`src/rtl/board_io_pkg.sv`:
```
// Shared definitions for board_io_cond: counter sizing, default timing and the
// reset-generator state type.
package board_io_pkg;

    // Width of a counter that has to hold values 0..n (never narrower than 1 bit)
    function automatic int unsigned cnt_width(input int unsigned n);
        int unsigned w;
        w = $clog2(n + 1);
        return (w < 1) ? 1 : w;
    endfunction

    // Debounce window of 10 ms expressed in clock cycles for a given clock frequency
    function automatic int unsigned debounce_cycles_for(input int unsigned clk_mhz);
        return clk_mhz * 10000;
    endfunction

    localparam int unsigned DEFAULT_DEBOUNCE_CYCLES = debounce_cycles_for(100);
    localparam int unsigned DEFAULT_RST_HOLD_CYCLES = 16;
    localparam int unsigned DEBOUNCE_CNT_W          = cnt_width(DEFAULT_DEBOUNCE_CYCLES);
    localparam int unsigned HOLD_CNT_W              = cnt_width(DEFAULT_RST_HOLD_CYCLES);

    typedef enum logic {
        RST_ASSERTED,
        RST_RELEASED
    } rst_state_t;

endpackage

```
`src/rtl/board_io_cond_debounce_ch.sv`:
```
// One input channel: synchroniser, stability counter and accepted level.
// With FILTER=0 the channel is a plain synchroniser and never pulses.
module debounce_ch
    import board_io_pkg::*;
#(
    parameter int unsigned SYNC_STAGES     = 2,
    parameter int unsigned DEBOUNCE_CYCLES = DEFAULT_DEBOUNCE_CYCLES,
    parameter bit          FILTER          = 1'b1
) (
    input  logic clk,
    input  logic rst,
    input  logic din,
    output logic level,
    output logic rise
);

    localparam int unsigned    CW   = cnt_width(DEBOUNCE_CYCLES);
    localparam logic [CW-1:0]  LAST = CW'(DEBOUNCE_CYCLES - 1);

    logic [SYNC_STAGES-1:0] sync;
    logic                   synced;

    assign synced = sync[SYNC_STAGES-1];

    // Bring the asynchronous input into the clock domain
    always_ff @(posedge clk or posedge rst) begin
        if (rst) sync <= '0;
        else     sync <= {sync[SYNC_STAGES-2:0], din};
    end

    generate
        if (FILTER) begin : g_filter
            logic [CW-1:0] cnt;
            logic          stable;
            logic          pulse;

            // Accept a new level only after it differed from the stable one for
            // DEBOUNCE_CYCLES consecutive samples; the rise pulse is registered
            // alongside the level so both change on the same edge
            always_ff @(posedge clk or posedge rst) begin
                if (rst) begin
                    cnt    <= '0;
                    stable <= 1'b0;
                    pulse  <= 1'b0;
                end else begin
                    pulse <= 1'b0;
                    if (synced == stable) begin
                        cnt <= '0;
                    end else if (cnt == LAST) begin
                        stable <= synced;
                        pulse  <= synced;
                        cnt    <= '0;
                    end else begin
                        cnt <= cnt + CW'(1);
                    end
                end
            end

            assign level = stable;
            assign rise  = pulse;
        end else begin : g_bypass
            assign level = synced;
            assign rise  = 1'b0;
        end
    endgenerate

endmodule

```
`src/rtl/board_io_cond.sv`:
```
// Board I/O conditioning: PLL-lock-qualified core reset, debounced buttons and
// switches, and sticky maskable write-1-to-clear button interrupts.
module board_io_cond
    import board_io_pkg::*;
#(
    parameter int unsigned NUM_BTN         = 5,
    parameter int unsigned NUM_SW          = 16,
    parameter int unsigned SYNC_STAGES     = 2,
    parameter int unsigned DEBOUNCE_CYCLES = DEFAULT_DEBOUNCE_CYCLES,
    parameter bit          SW_DEBOUNCE     = 1'b1,
    parameter int unsigned RST_HOLD_CYCLES = DEFAULT_RST_HOLD_CYCLES
) (
    input  logic               clk_i,
    input  logic               arst_i,
    input  logic               pll_locked_i,
    input  logic [NUM_BTN-1:0] btn_i,
    input  logic [NUM_SW-1:0]  sw_i,
    input  logic [NUM_BTN-1:0] irq_mask_i,
    input  logic [NUM_BTN-1:0] irq_ack_i,
    output logic               srst_o,
    output logic [NUM_BTN-1:0] btn_level_o,
    output logic [NUM_BTN-1:0] btn_press_o,
    output logic [NUM_BTN-1:0] irq_pending_o,
    output logic               irq_o,
    output logic [NUM_SW-1:0]  sw_o
);

    localparam int unsigned   HW        = cnt_width(RST_HOLD_CYCLES);
    localparam logic [HW-1:0] HOLD_LAST = HW'(RST_HOLD_CYCLES - 1);

    logic [SYNC_STAGES-1:0] lock_sync;
    logic                   lock;
    rst_state_t             rst_state;
    logic [HW-1:0]          hold_cnt;
    logic [NUM_SW-1:0]      sw_rise_unused;

    assign lock = lock_sync[SYNC_STAGES-1];

    // Synchronise PLL lock into the clock domain
    always_ff @(posedge clk_i or posedge arst_i) begin
        if (arst_i) lock_sync <= '0;
        else        lock_sync <= {lock_sync[SYNC_STAGES-2:0], pll_locked_i};
    end

    // Hold the core in reset until lock has been stable for RST_HOLD_CYCLES;
    // any lost lock sample re-asserts reset and restarts the hold period
    always_ff @(posedge clk_i or posedge arst_i) begin
        if (arst_i) begin
            rst_state <= RST_ASSERTED;
            hold_cnt  <= '0;
            srst_o    <= 1'b1;
        end else if (!lock) begin
            rst_state <= RST_ASSERTED;
            hold_cnt  <= '0;
            srst_o    <= 1'b1;
        end else begin
            case (rst_state)
                RST_ASSERTED: begin
                    if (hold_cnt == HOLD_LAST) begin
                        rst_state <= RST_RELEASED;
                        hold_cnt  <= '0;
                        srst_o    <= 1'b0;
                    end else begin
                        hold_cnt <= hold_cnt + HW'(1);
                    end
                end
                RST_RELEASED: srst_o <= 1'b0;
                default: begin
                    rst_state <= RST_ASSERTED;
                    srst_o    <= 1'b1;
                end
            endcase
        end
    end

    genvar gi;
    generate
        for (gi = 0; gi < NUM_BTN; gi++) begin : g_btn
            debounce_ch #(
                .SYNC_STAGES    (SYNC_STAGES),
                .DEBOUNCE_CYCLES(DEBOUNCE_CYCLES),
                .FILTER         (1'b1)
            ) u_ch (
                .clk  (clk_i),
                .rst  (arst_i),
                .din  (btn_i[gi]),
                .level(btn_level_o[gi]),
                .rise (btn_press_o[gi])
            );
        end
        for (gi = 0; gi < NUM_SW; gi++) begin : g_sw
            debounce_ch #(
                .SYNC_STAGES    (SYNC_STAGES),
                .DEBOUNCE_CYCLES(DEBOUNCE_CYCLES),
                .FILTER         (SW_DEBOUNCE)
            ) u_ch (
                .clk  (clk_i),
                .rst  (arst_i),
                .din  (sw_i[gi]),
                .level(sw_o[gi]),
                .rise (sw_rise_unused[gi])
            );
        end
    endgenerate

    // Sticky press flags; a press in the same cycle as its ack keeps the bit set
    always_ff @(posedge clk_i or posedge arst_i) begin
        if (arst_i) irq_pending_o <= '0;
        else        irq_pending_o <= (irq_pending_o & ~irq_ack_i) | btn_press_o;
    end

    assign irq_o = |(irq_pending_o & irq_mask_i);

endmodule

```
`config.mk`:
```
export PLATFORM = ihp-sg13g2
export DESIGN_NAME = board_io_cond
export DESIGN_NICKNAME = d
export VERILOG_FILES = /design/src/rtl/board_io_pkg.sv /design/src/rtl/board_io_cond_debounce_ch.sv /design/src/rtl/board_io_cond.sv
export SDC_FILE = /design/constraint.sdc
export NUM_CORES = 1
export LEC_CHECK = 0
export BUFFER_PORTS_ARGS = -buffer_cell sg13g2_buf_2
export CAP_MARGIN = 20
export CELL_PAD_IN_SITES_DETAIL_PLACEMENT = 1
export CELL_PAD_IN_SITES_GLOBAL_PLACEMENT = 1
export CORE_ASPECT_RATIO = 1.25
export CORE_UTILIZATION = 35
export CTS_CLUSTER_SIZE = 6
export DETAILED_ROUTE_END_ITERATION = 12
export PLACE_DENSITY_LB_ADDON = 0.12
export SLEW_MARGIN = 20
export SYNTH_ARGS = -nofsm -noshare
export SYNTH_HDL_FRONTEND = slang
export SYNTH_HIERARCHICAL = 1
export SYNTH_SLANG_ARGS = --single-unit
```
`constraint.sdc`:
```
create_clock -name clk_i -period 1.7 [get_ports clk_i]
set_input_delay 0.255 -clock clk_i [delete_from_list [all_inputs] [get_ports clk_i]]
set_output_delay 0.255 -clock clk_i [all_outputs]
set_load 0.03 [all_outputs]
```
== Yosys cells after proc, flatten, opt, wreduce, memory -nomap -nowiden ==
Index checks and enable logic that the tools add are counted.

* Output and inout bits: 33
* Register bits after elaboration: 502
* Input port bits: 34
* Word-level logic and storage cells: 249

* Bitwise logic cells: 26
* Reductions and logical operators: 22
* Equality and inequality tests: 45
* Multiplexer cells: 61
* Add/subtract/negate cells: 22

{| class="wikitable"
|+ Operators by type and width
! cell !! count
|-
| $mux W20 || 42
|-
| $add A20 B1 Y20 const B || 21
|-
| $eq A20 B20 Y1 const B || 21
|-
| $reduce_and A2 Y1 || 21
|-
| $not A1 Y1 || 22
|-
| $eq A1 B1 Y1 || 21
|-
| $mux W1 || 15
|-
| $mux W5 || 3
|-
| $and A5 B5 Y5 || 2
|-
| $add A5 B1 Y5 const B || 1
|-
| $eq A5 B4 Y1 const B || 1
|-
| $not A5 Y5 || 1
|-
| $or A5 B5 Y5 || 1
|-
| $reduce_or A5 Y1 || 1
|-
| $ne A3 B3 Y1 const B || 1
|-
| $ne A2 B2 Y1 const B || 1
|-
| $pmux W1 S2 || 1
|}

== Logic depth before layout (Yosys ltp) ==
Gate-level depths: netlist of the first run.

* Word-level depth: 4
* Gate-level depth with buffers: 6
* Mapped depth without buffers: 4

== Hierarchy ==
The synthesis of the first run kept the hierarchy.

{| class="wikitable"
|+ Modules (own cells, without submodules)
! module !! sequential area each (µm²) !! area each (µm²) !! cells each !! times used
|-
| debounce_ch || 1175.7 || 2144.6 || 117 || 21
|-
| board_io_cond || 685.8 || 1035.9 || 52 || 1
|}

== Least setup slack after synthesis of the first run ==
No wires, ideal clock.

* Path kind: reg2reg
* From: reg g_btn[0].u_ch.g_filter.cnt[6]
* To: reg g_btn[0].u_ch.g_filter.cnt[19]
* Slack: 685 ps
* Required time: 1580 ps
* Library setup time: 120 ps
* Data arrival time: 895 ps
* Stages on the path, launching flop included: 7
* Clock period less this slack: 1015 ps
* Buffers on the path: 2
* Cells stage by stage: dfrbpq_1 -> nand4_1 -> buf_4 -> or4_1 -> buf_4 -> or3_1 -> a21oi_2

* Word-level cells in the longest chain between the ends: 3
* Elaborated cells between the ends (all ways): 4
* Classes of those cells: 1 x add/sub; 1 x eq/ne; 2 x mux

{| class="wikitable"
|+ RTL lines
! element !! RTL line !! text
|-
| start: declaration || board_io_cond_debounce_ch.sv:33 || <nowiki>logic [CW-1:0] cnt;</nowiki>
|-
| start signal: assignment || board_io_cond_debounce_ch.sv:54 || <nowiki>cnt <= cnt + CW'(1);</nowiki>
|-
| $add A20 B1 Y20 / $eq A20 B20 Y1 (equally long branches) || board_io_cond_debounce_ch.sv:54, board_io_cond_debounce_ch.sv:49 ||
|-
| $mux W20 (*) || board_io_cond_debounce_ch.sv:49 || <nowiki>end else if (cnt == LAST) begin</nowiki>
|-
| $mux W20 (*) || board_io_cond_debounce_ch.sv:47 || <nowiki>if (synced == stable) begin</nowiki>
|}

Mark *: on every way between the ends. The rest lies on a longest branch, timed or not.
A chain may end at the register's enable or synchronous reset.

== Final worst setup path of the first run ==
* From: reg g_btn[1].u_ch.g_filter.cnt[1]
* To: reg g_btn[1].u_ch.g_filter.cnt[15]

* Word-level cells in the longest chain between the ends: 3
* Elaborated cells between the ends (all ways): 4
* Classes of those cells: 1 x add/sub; 1 x eq/ne; 2 x mux

{| class="wikitable"
|+ RTL lines
! element !! RTL line
|-
| start: declaration || board_io_cond_debounce_ch.sv:33
|-
| start signal: assignment || board_io_cond_debounce_ch.sv:54
|-
| $add A20 B1 Y20 / $eq A20 B20 Y1 (equally long branches) || board_io_cond_debounce_ch.sv:54, board_io_cond_debounce_ch.sv:49
|-
| $mux W20 (*) || board_io_cond_debounce_ch.sv:49
|-
| $mux W20 (*) || board_io_cond_debounce_ch.sv:47
|}

Marks and branches as above.

==> impl_results.md, run 1 <==
- Num ports: 67
- Max-capacitance violation count: 0
- CP Launch Type: register
- Fill cell count: approximately 8400
- Worst skew pair latency: 0.34 ns
- Outcome: complete, but fails checks
- Inst Count DP: 2574
- # Taps: 0
- Vias in the first global route: around 19000
- CP endpoint kind: register
- Worst vdd ir: between 0.015 and 0.02 V
- Ys Warns: 24
- Clock Power Share: 0.450
- Net count after synthesis: approximately 2500
- Finished Layout Cells: around 2700
- CTS buffer count: approximately 100
- ANT cells: 0
- Vias: approximately 17000
- FP Rows: around 110
- Final setup viols: 0
- First-pass GRT wire length: 118000 um
- Clock slew at reported path FFs: roughly 0.02 ns
- Largest net degree at the start of global routing: 17
- GRT Total Usage: 0.0606
- Antenna-violating nets left: 0
- Die Wd: 356 um
- Final Hold Viols: 0
- Comb power frac: 0.017
- Top achievable clock speed: 0.745 GHz
- CP required: approximately 1.9 ns
- DR WL/cell: 26.1 um
- Initial core utilization: 0.354
- Remaining DRCs: 0
- CTS H-tree depth: 4
- Worst slew pin tran: between 0.3 and 0.4 ns
- Final worst setup slack: ~0.36 ns
- Dpl ws: 0.356 ns
- # clock sinks: approximately 500
- Power after layout: between 30 and 40 mW
- Worst hold path type: primary input to register
- Port bufs: 66
- Pins over their fanout limit: 1
- Hpwl dp: about 50000 um
- Slew margin rel.: 0.841
- Clock buffer depth: 3
- Initial antenna violation count: 0
- Die H: about 440 um
- Die area: 155000 um^2
- Global placement routability congestion: between 0.4 and 0.5
- Remaining global-route overflow: 0
- Multi-input logic area: between 15000 and 20000 um^2
- CORE AREA: ~130000 um^2
- Failing checks: fanout limit
- Syn_area_per_cell: 18.3 um^2
- Total internal power: between 20 and 30 mW
- Setup TNS: 0 ns
- Drt via density: 6.33
- Clk root buf: buf_16
- Static Leakage: around 4900 nW
- Power Density: ~600 nW/um^2
- Fin crit period: 1.34 ns
- Synthesized area: roughly 45000 um^2
- Pins Over Slew Limit: 0
- Net Sw Frac: 0.149
- Worst R2R Path Depth: 5
- NetSw: between 4 and 5 mW
- Maximum fanout along the worst path: 7
- Worst hold slack: about 0.13 ns
- Final Skew: ~0.0085 ns
- CTS tree: built
- Worst Path Arrival: 1.55 ns
- RSZ-0062 raised after global routing: no
- DR iter-0 viols: between 600 and 700
- Final Cycle Share: 0.790
- Ratio of cells with drive above 1 in the final layout: 0.106
- Hold Path Cell Cnt: 3
- Area Overhead vs Synth: 12.7%
- Drt first pass iters: 4
- Reg area: ~25000 um^2
- NumNets Final: 2733
- Crit Path Class: register to register
- Sequential share of power: 0.534
- Routed WL: 70800 um
- Post-Synthesis Cells: between 2000 and 2500
==> registers in the layout, summed over array words and instances, names as in the netlist <==
name / flops
g_sw.u_ch/g_filter.cnt: 320
g_btn.u_ch/g_filter.cnt: 100
srst_o: 1
g_sw.u_ch/level: 16
g_btn.u_ch/sync: 10
irq_pending_o: 5
rst_state: 1
lock_sync: 2
g_sw.u_ch/sync: 32
hold_cnt: 5
g_btn.u_ch/rise: 5
g_btn.u_ch/level: 5
==> final timing paths <==
check,from,endpoint,slack [ns]
worst max register to register,g_btn[1].u_ch/g_filter.cnt[1]$_DFF_PP0_,g_btn[1].u_ch/g_filter.cnt[15]$_DFF_PP0_,0.36
min in group asynchronous,arst_i,g_btn[3].u_ch/sync[1]$_DFF_PP0_,0.25
worst min register to register,g_sw[3].u_ch/sync[0]$_DFF_PP0_,g_sw[3].u_ch/sync[1]$_DFF_PP0_,0.19
worst max-delay path,g_btn[1].u_ch/g_filter.cnt[1]$_DFF_PP0_,g_btn[1].u_ch/g_filter.cnt[15]$_DFF_PP0_,0.36
max in group asynchronous,arst_i,g_sw[1].u_ch/g_filter.cnt[13]$_DFF_PP0_,0.81
worst min-delay path,irq_ack_i[3],irq_pending_o[3]$_DFF_PP0_,0.13
==> area by class of cell <==
class                           instances  area share
Timing Repair Buffer                  240      0.0428
Clock inverter                          1    0.000143
Multi-Input combinational cell       1650       0.350
Sequential cell                       502       0.484
Inverter                              204      0.0219
Clock buffer                          113       0.101
==> critical path, stage by stage (launching register included) <==
cell and delay, ns:
dfrbpq_1 0.22, nand4_1 0.31, buf_1 0.22, nor4_2 0.22, nand3_1 0.14, a21oi_1 0.09
==> cell usage in the layout (no fill, tap or decap), drive strengths merged, types with 21 or more instances in the layout <==
cell type,n
xor2,63
or4,21
buf,331
and4,42
nand4,127
xnor2,275
dlygate4sd3,22
mux2,21
nor2b,21
dfrbpq,502
nor2,402
a21oi,85
nor4,105
a21o,48
or3,43
nor3,112
o21ai,65
nand2,148
inv,205
nand3,64
==> power by group through the flow <==
stage          registers [mW]  clock network, mW  logic [mW]
2_1_floorplan            16.4                  0       0.349
3_3_place_gp             16.4                  0       0.486
3_5_place_dp             16.4                  0       0.501
4_1_cts                  16.3               14.0       0.535
5_1_grt                  16.3               14.5       0.587
6_report                 16.3               13.7       0.513
==> metrics by stage <==
stage | utilization | area, um^2
2_1_floorplan | - | 45100
3_3_place_gp | 0.356 | 45300
3_5_place_dp | 0.356 | 45300
4_1_cts | 0.399 | 50800
5_1_grt | 0.399 | 50800
6_report | 0.399 | 50800
==> per-layer routing <==
layer	track usage	vias up	wire length (um)
Metal3	0.0913	57	29500
Metal5	0	-	0
Metal4	0.000109	0	221
Metal1	-	9203	-
Metal2	0.157	7906	41100
==> what timing repair did <==
action                                 in CTS  in global routing
endpoints found under the hold margin      21                  1
setup buffers                               0                  0
hold buffers                               21                  1
gates resized for setup                     0                  0
No activity file was read; power rests on OpenSTA's default activity.
==> inputs of run 2 (changes only) <==
Clock period 1.7 ns to 1.3 ns, I/O delays scaled along.
==> impl_results.md, run 2 (synthesized netlist as in run 1, its figures left out) <==
- Worst path top cell family by delay: simple AND/OR/NAND/NOR gates
- Top sig layer: Metal4
- Static Leakage: 4820 nW (-0.80%)
- Hpwl dp: 51600 um (+2.8%)
- Top flop regs: g_sw.u_ch/g_filter.cnt (320), g_btn.u_ch/g_filter.cnt (100), g_sw.u_ch/sync (32)
- Die Wd: 356 um (unchanged)
- Final worst setup slack: 0.0838 ns (-0.273 ns)
- CP Launch Type: register
- CTS tree: built
- Final setup viols: 0 (unchanged)
- Largest net degree at the start of global routing: 17 (unchanged)
- Crit Path Class: register to register
- CP required: 1.52 ns (-0.39 ns)
- Largest Register: g_sw.u_ch/g_filter.cnt
- Slowest-stage cell, CP: nor4_1
- CTS H-tree depth: 4 (unchanged)
- Power Density: 775 nW/um^2 (+29%)
- Routed Metal3 length: 29900 um (+1.5%)
- Global placement routability congestion: 0.499 (+0.22%)
- Cells along the critical path: nand4_1, buf_1, buf_1, nor4_1, xnor2_1, nor2_1
- Metal4 wire length: 435 um (+97%)
- CORE AREA: 127000 um^2 (unchanged)
- ANT cells: 0 (unchanged)
- Outcome: complete, but fails checks
- Num ports: 67 (unchanged)
- Initial core utilization: 0.354 (unchanged)
- Failing checks: fanout limit
- Drt first pass iters: 5 (+1)
- Drt via density: 6.26 (-1.2%)
- NumNets Final: 2794 (+2.2%)
- CP endpoint kind: register
- Finished Core Util: 0.405 (+0.00570)
- Reg2reg setup slack: 0.08 ns (-0.27 ns)
- Remaining global-route overflow: 0 (unchanged)
- First-pass GRT wire length: 120000 um (+1.4%)
- Max-capacitance violation count: 0 (unchanged)
- Ratio of cells with drive above 1 in the final layout: 0.115 (+0.00958)
- Dpl ws: 0.0361 ns (-0.320 ns)
- # Taps: 0 (unchanged)
- Final Hold Viols: 0 (unchanged)
- Routed WL: 71400 um (+0.88%)
- Worst vdd ir: 0.00954 V (-45%)
- Initial antenna violation count: 0 (unchanged)
- Critical path's largest stage delay: 0.26 ns (-0.05 ns)
- Vias in the first global route: 19000 (+1.1%)
- Worst skew pair latency: 0.34 ns (about the same)
- Slew margin rel.: 0.877 (+0.0357)
- Remaining DRCs: 0 (unchanged)
- Vias: 17300 (+0.97%)
- WL Metal2: 41100 um (about the same)
- Antenna-violating nets left: 0 (unchanged)
- # clock sinks: 502 (unchanged)
- Port bufs: 66 (unchanged)
- Pins over their fanout limit: 1 (unchanged)
- Area Overhead vs Synth: 14.4%
- CTS buffer count: 101 (unchanged)
- Worst path most repeated cell: buf_1
- Fin crit period: 1.22 ns (-0.127 ns)
- DR iter-0 viols: 678 (+6.3%)
- Most frequent cells in the layout: dfrbpq_1, nor2_1, xnor2_1, inv_1, buf_1
- Clock slew at reported path FFs: 0.02 ns (about the same)
- Die area: 155000 um^2 (unchanged)
- Number of flip-flops in the largest register: 320 (unchanged)
- FP Rows: 105 (unchanged)
- Maximum fanout along the worst path: 7 (unchanged)
- Worst hold path type: primary input to register
- DR WL/cell: 25.8 um (-1.3%)
- Final Cycle Share: 0.936 (+0.145)
- Worst slew pin tran: 0.309 ns (-0.0894 ns)
- Die H: 436 um (unchanged)
- Final Skew: 0.00773 ns (-0.000719 ns)
- Top achievable clock speed: 0.822 GHz (+10%)
- Commonest non-fill, non-tap cell in the layout: dfrbpq_1
- GRT Total Usage: 0.0610 (+0.000411)
- Clk root buf: buf_16
- Clock buffer depth: 3 (unchanged)
- RSZ-0062 raised after global routing: yes
- Fill cell count: 8365 (-0.29%)
- Worst Path Arrival: 1.43 ns (-0.12 ns)
- Buffers plus inverters on the worst setup path: 2 (+1)
- Power after layout: 40.0 mW (+31%)
- Pins Over Slew Limit: 0 (unchanged)
[run 2: metrics by stage]
| stage | area [um^2] | instances | TNS [ns] | hold slack, ns |
|---|---|---|---|---|
| floorplan | 45100 | 2461 | 0 | 0.184 |
| global placement | 45900 | 2627 | 0 | 0.184 |
| detailed placement | 45900 | 2627 | 0 | 0.185 |
| CTS | 51400 | 2764 | 0 | 0.00100 |
| global route | 51500 | 2771 | -0.0196 | 0.00195 |
| finish | 51500 | 2771 | 0 | 0.0758 |
[run 2: worst register-to-register path: cells and delay by family, from the launching register on]
family,cells,stage delay [ns]
xor+xnor,1,0.14
buf+inv,2,0.29
simple gates,3,0.43
flops,1,0.23
[run 2: path summary, 6_finish.rpt]
check	cells after the start	to	from
worst max-delay path	6	g_sw[14].u_ch/g_filter.cnt[11]$_DFF_PP0_	g_sw[14].u_ch/g_filter.cnt[1]$_DFF_PP0_
worst min-delay path	3	irq_pending_o[4]$_DFF_PP0_	irq_ack_i[4]
worst max register to register	6	g_sw[14].u_ch/g_filter.cnt[11]$_DFF_PP0_	g_sw[14].u_ch/g_filter.cnt[1]$_DFF_PP0_
worst min register to register	0	g_sw[11].u_ch/sync[1]$_DFF_PP0_	g_sw[11].u_ch/sync[0]$_DFF_PP0_
max in group asynchronous	5	g_sw[10].u_ch/g_filter.cnt[17]$_DFF_PP0_	arst_i
min in group asynchronous	2	g_btn[3].u_ch/g_filter.cnt[12]$_DFF_PP0_	arst_i
[run 2: report_power, final]
group | internal [mW] | switching, mW
clock | 12.6 | 5.36
sequential | 21.1 | 0.136
combinational | 0.275 | 0.454
total | 34.0 | 5.95
[run 2: metal layers]
| metal | vias to the layer above | GRT usage |
|---|---|---|
| Metal1 | 9337 | - |
| Metal2 | 7907 | 0.157 |
| Metal3 | 89 | 0.0930 |
| Metal4 | 0 | 0 |
| Metal5 | - | 0 |
[run 2: cell type report]
type	count	area, um^2	share of cell area
sequential	502	24600	0.477
multi-input combinational	1650	17900	0.346
clock buffer	113	5130	0.0995
timing repair buffer	301	2840	0.0551
inverter	204	1110	0.0216
clock inverter	1	7.26	0.000141
[run 2: what timing repair did]
| action | in CTS | in global routing |
|---|---|---|
| hold buffers | 23 | 1 |
| resized for setup | 0 | 9 |
| setup buffers | 0 | 6 |
| endpoints found under the setup margin | 0 | 47 |
| hold endpoints to repair | 23 | 1 |
==> inputs of run 3 (changes only) <==
Settings changed: CORE_MARGIN set to 20, CORE_UTILIZATION 35 to 44.
==> impl_results.md, run 3 (synthesized netlist as in run 1, its figures left out) <==
- WL Metal2: 41000 um (-0.12%)
- Die H: 398 um (-8.8%)
- Drt via density: 6.32 (+1.1%)
- Cells along the critical path: nand4_1, buf_2, or4_1, or3_1, a21oi_2
- FP Rows: 93 (-11%)
- Num ports: 67 (unchanged)
- NumNets Final: 2799 (+0.18%)
- CTS tree: built
- # Taps: 0 (unchanged)
- Remaining DRCs: 0 (unchanged)
- Clock buffer depth: 3 (unchanged)
- Fin crit period: 1.23 ns (+0.0131 ns)
- RSZ-0062 raised after global routing: yes
- Largest net degree at the start of global routing: 17 (unchanged)
- Final Hold Viols: 0 (unchanged)
- Top achievable clock speed: 0.813 GHz (-1.1%)
- Die area: 130000 um^2 (-16%)
- Inst Count DP: 2629 (+0.076%)
- Maximum fanout along the worst path: 6 (-1)
- Finished Layout Cells: 2776 (+0.18%)
- Outcome: complete, but fails checks
- Failing checks: fanout limit
- Hold Path Cell Cnt: 3 (unchanged)
- Global placement routability congestion: 0.503 (+0.88%)
- Vias: 17600 (+1.3%)
- Area Overhead vs Synth: 14.2%
- Reg area: 24600 um^2 (unchanged)
- Slowest-stage cell, CP: or4_1
- Number of flip-flops in the largest register: 320 (unchanged)
- Finished Core Util: 0.512 (+0.107)
- GRT Total Usage: 0.0711 (+0.0101)
- ANT cells: 0 (unchanged)
- Largest Register: g_sw.u_ch/g_filter.cnt
- Worst Path Arrival: 1.43 ns (about the same)
- Critical path's largest stage delay: 0.30 ns (+0.04 ns)
- Worst skew pair latency: 0.33 ns (about the same)
- Remaining global-route overflow: 0 (unchanged)
- Static Leakage: 3140 nW (-35%)
- Slew margin rel.: 0.884 (+0.00745)
- Setup TNS: 0 ns (unchanged)
- Worst slew pin tran: 0.290 ns (-0.0187 ns)
- Ratio of cells with drive above 1 in the final layout: 0.113 (-0.00237)
- Commonest non-fill, non-tap cell in the layout: dfrbpq_1
- Port bufs: 66 (unchanged)
- First-pass GRT wire length: 118000 um (-1.2%)
- CP Launch Type: register
- Clock slew at reported path FFs: 0.02 ns (about the same)
- Top flop regs: g_sw.u_ch/g_filter.cnt (320), g_btn.u_ch/g_filter.cnt (100), g_sw.u_ch/sync (32)
- # clock sinks: 502 (unchanged)
- CP required: 1.50 ns (-0.02 ns)
- Vias in the first global route: 19100 (+0.96%)
- Metal4 wire length: 401 um (-7.8%)
- CTS H-tree depth: 4 (unchanged)
- Max-capacitance violation count: 0 (unchanged)
- Final Cycle Share: 0.946 (+0.0101)
- Power Density: 775 nW/um^2 (about the same)
- Hpwl dp: 50700 um (-1.7%)
- Fill cell count: 6242 (-25%)
- Worst R2R Path Depth: 5 (-1)
- Routed WL: 70200 um (-1.7%)
- Drt first pass iters: 5 (unchanged)
- Worst vdd ir: 0.0384 V (+300%)
- Pins over their fanout limit: 1 (unchanged)
- Die Wd: 326 um (-8.3%)
- Initial antenna violation count: 0 (unchanged)
- Initial core utilization: 0.449 (+0.0947)
- CP endpoint kind: register
- Power after layout: 39.9 mW (-0.25%)
- Final Skew: 0.00627 ns (-0.00146 ns)
- Antenna-violating nets left: 0 (unchanged)
- Crit Path Class: register to register
- Pins Over Slew Limit: 0 (unchanged)
- DR WL/cell: 25.3 um (-1.9%)
- Worst hold path type: primary input to register
- Final setup viols: 0 (unchanged)
- CORE AREA: 100000 um^2 (-21%)
- Most frequent cells in the layout: dfrbpq_1, nor2_1, xnor2_1, inv_1, buf_1
- CTS buffer count: 101 (unchanged)
- Clk root buf: buf_16
- Multi-input logic area: 17800 um^2 (-0.20%)
- DR iter-0 viols: 601 (-11%)
- Routed Metal3 length: 28800 um (-3.7%)
-- run 3: cell count changes in the layout (fill, tap and decap cells not counted), sizes merged --
cell and delta:
buf +7, dlygate4sd3 -2
-- run 3: final cells by class --
| class | instances | share of cell area |
|---|---|---|
| inverter | 204 | 0.0216 |
| clock inverter | 1 | 0.000141 |
| clock buffer | 113 | 0.0997 |
| timing repair buffer | 306 | 0.0541 |
| sequential | 502 | 0.478 |
| multi-input combinational | 1650 | 0.346 |
-- run 3: routing by layer --
metal	global-route usage	share of wire	vias to the layer above
Metal4	0.0000325	0.0057	0
Metal3	0.105	0.41	80
Metal5	0	0	-
Metal2	0.188	0.58	8138
Metal1	-	-	9339
-- run 3: final timing paths --
check / start / endpoint / slack, ns
min: irq_ack_i[0] / irq_pending_o[0]$_DFF_PP0_ / 0.08
max in group asynchronous: arst_i / g_sw[12].u_ch/g_filter.cnt[0]$_DFF_PP0_ / 0.50
min in group asynchronous: arst_i / g_btn[0].u_ch/g_filter.cnt[2]$_DFF_PP0_ / 0.30
max: g_btn[0].u_ch/g_filter.cnt[0]$_DFF_PP0_ / g_btn[0].u_ch/g_filter.cnt[18]$_DFF_PP0_ / 0.07
max reg2reg: g_btn[0].u_ch/g_filter.cnt[0]$_DFF_PP0_ / g_btn[0].u_ch/g_filter.cnt[18]$_DFF_PP0_ / 0.07
min reg2reg: g_btn[0].u_ch/sync[0]$_DFF_PP0_ / g_btn[0].u_ch/sync[1]$_DFF_PP0_ / 0.19
-- run 3: worst max-delay path: cells and delay by family (launching register included) --
family                 cells  cell delay, ns
AO/OA/AOI/OAI              1            0.08
AND/OR/NAND/NOR            3            0.66
buffers and inverters      1            0.13
flip-flops                 1            0.24
-- run 3: what timing repair did --
item / in CTS / in global routing
setup buffers: 0 / 11
endpoints found under the setup margin: 0 / 25
hold endpoints to repair: 22 / 0
resized for setup: 0 / 5
hold buffers: 22 / 0
-- run 3: power by group --
| part | internal [mW] | switching (mW) |
|---|---|---|
| clock network | 12.6 | 5.27 |
| registers | 21.1 | 0.131 |
| logic | 0.266 | 0.457 |
| total | 34.0 | 5.86 |
-- run 3: stage by stage --
step	setup slack [ns]	cell area (um^2)	hold slack [ns]
global placement	0.111	45800	0.184
CTS	0.0419	51300	0.0173
global route	-0.00586	51400	0.0221
floorplan	0.285	45100	0.184
finish	0.0707	51400	0.0791
detailed placement	0.0456	45800	0.185
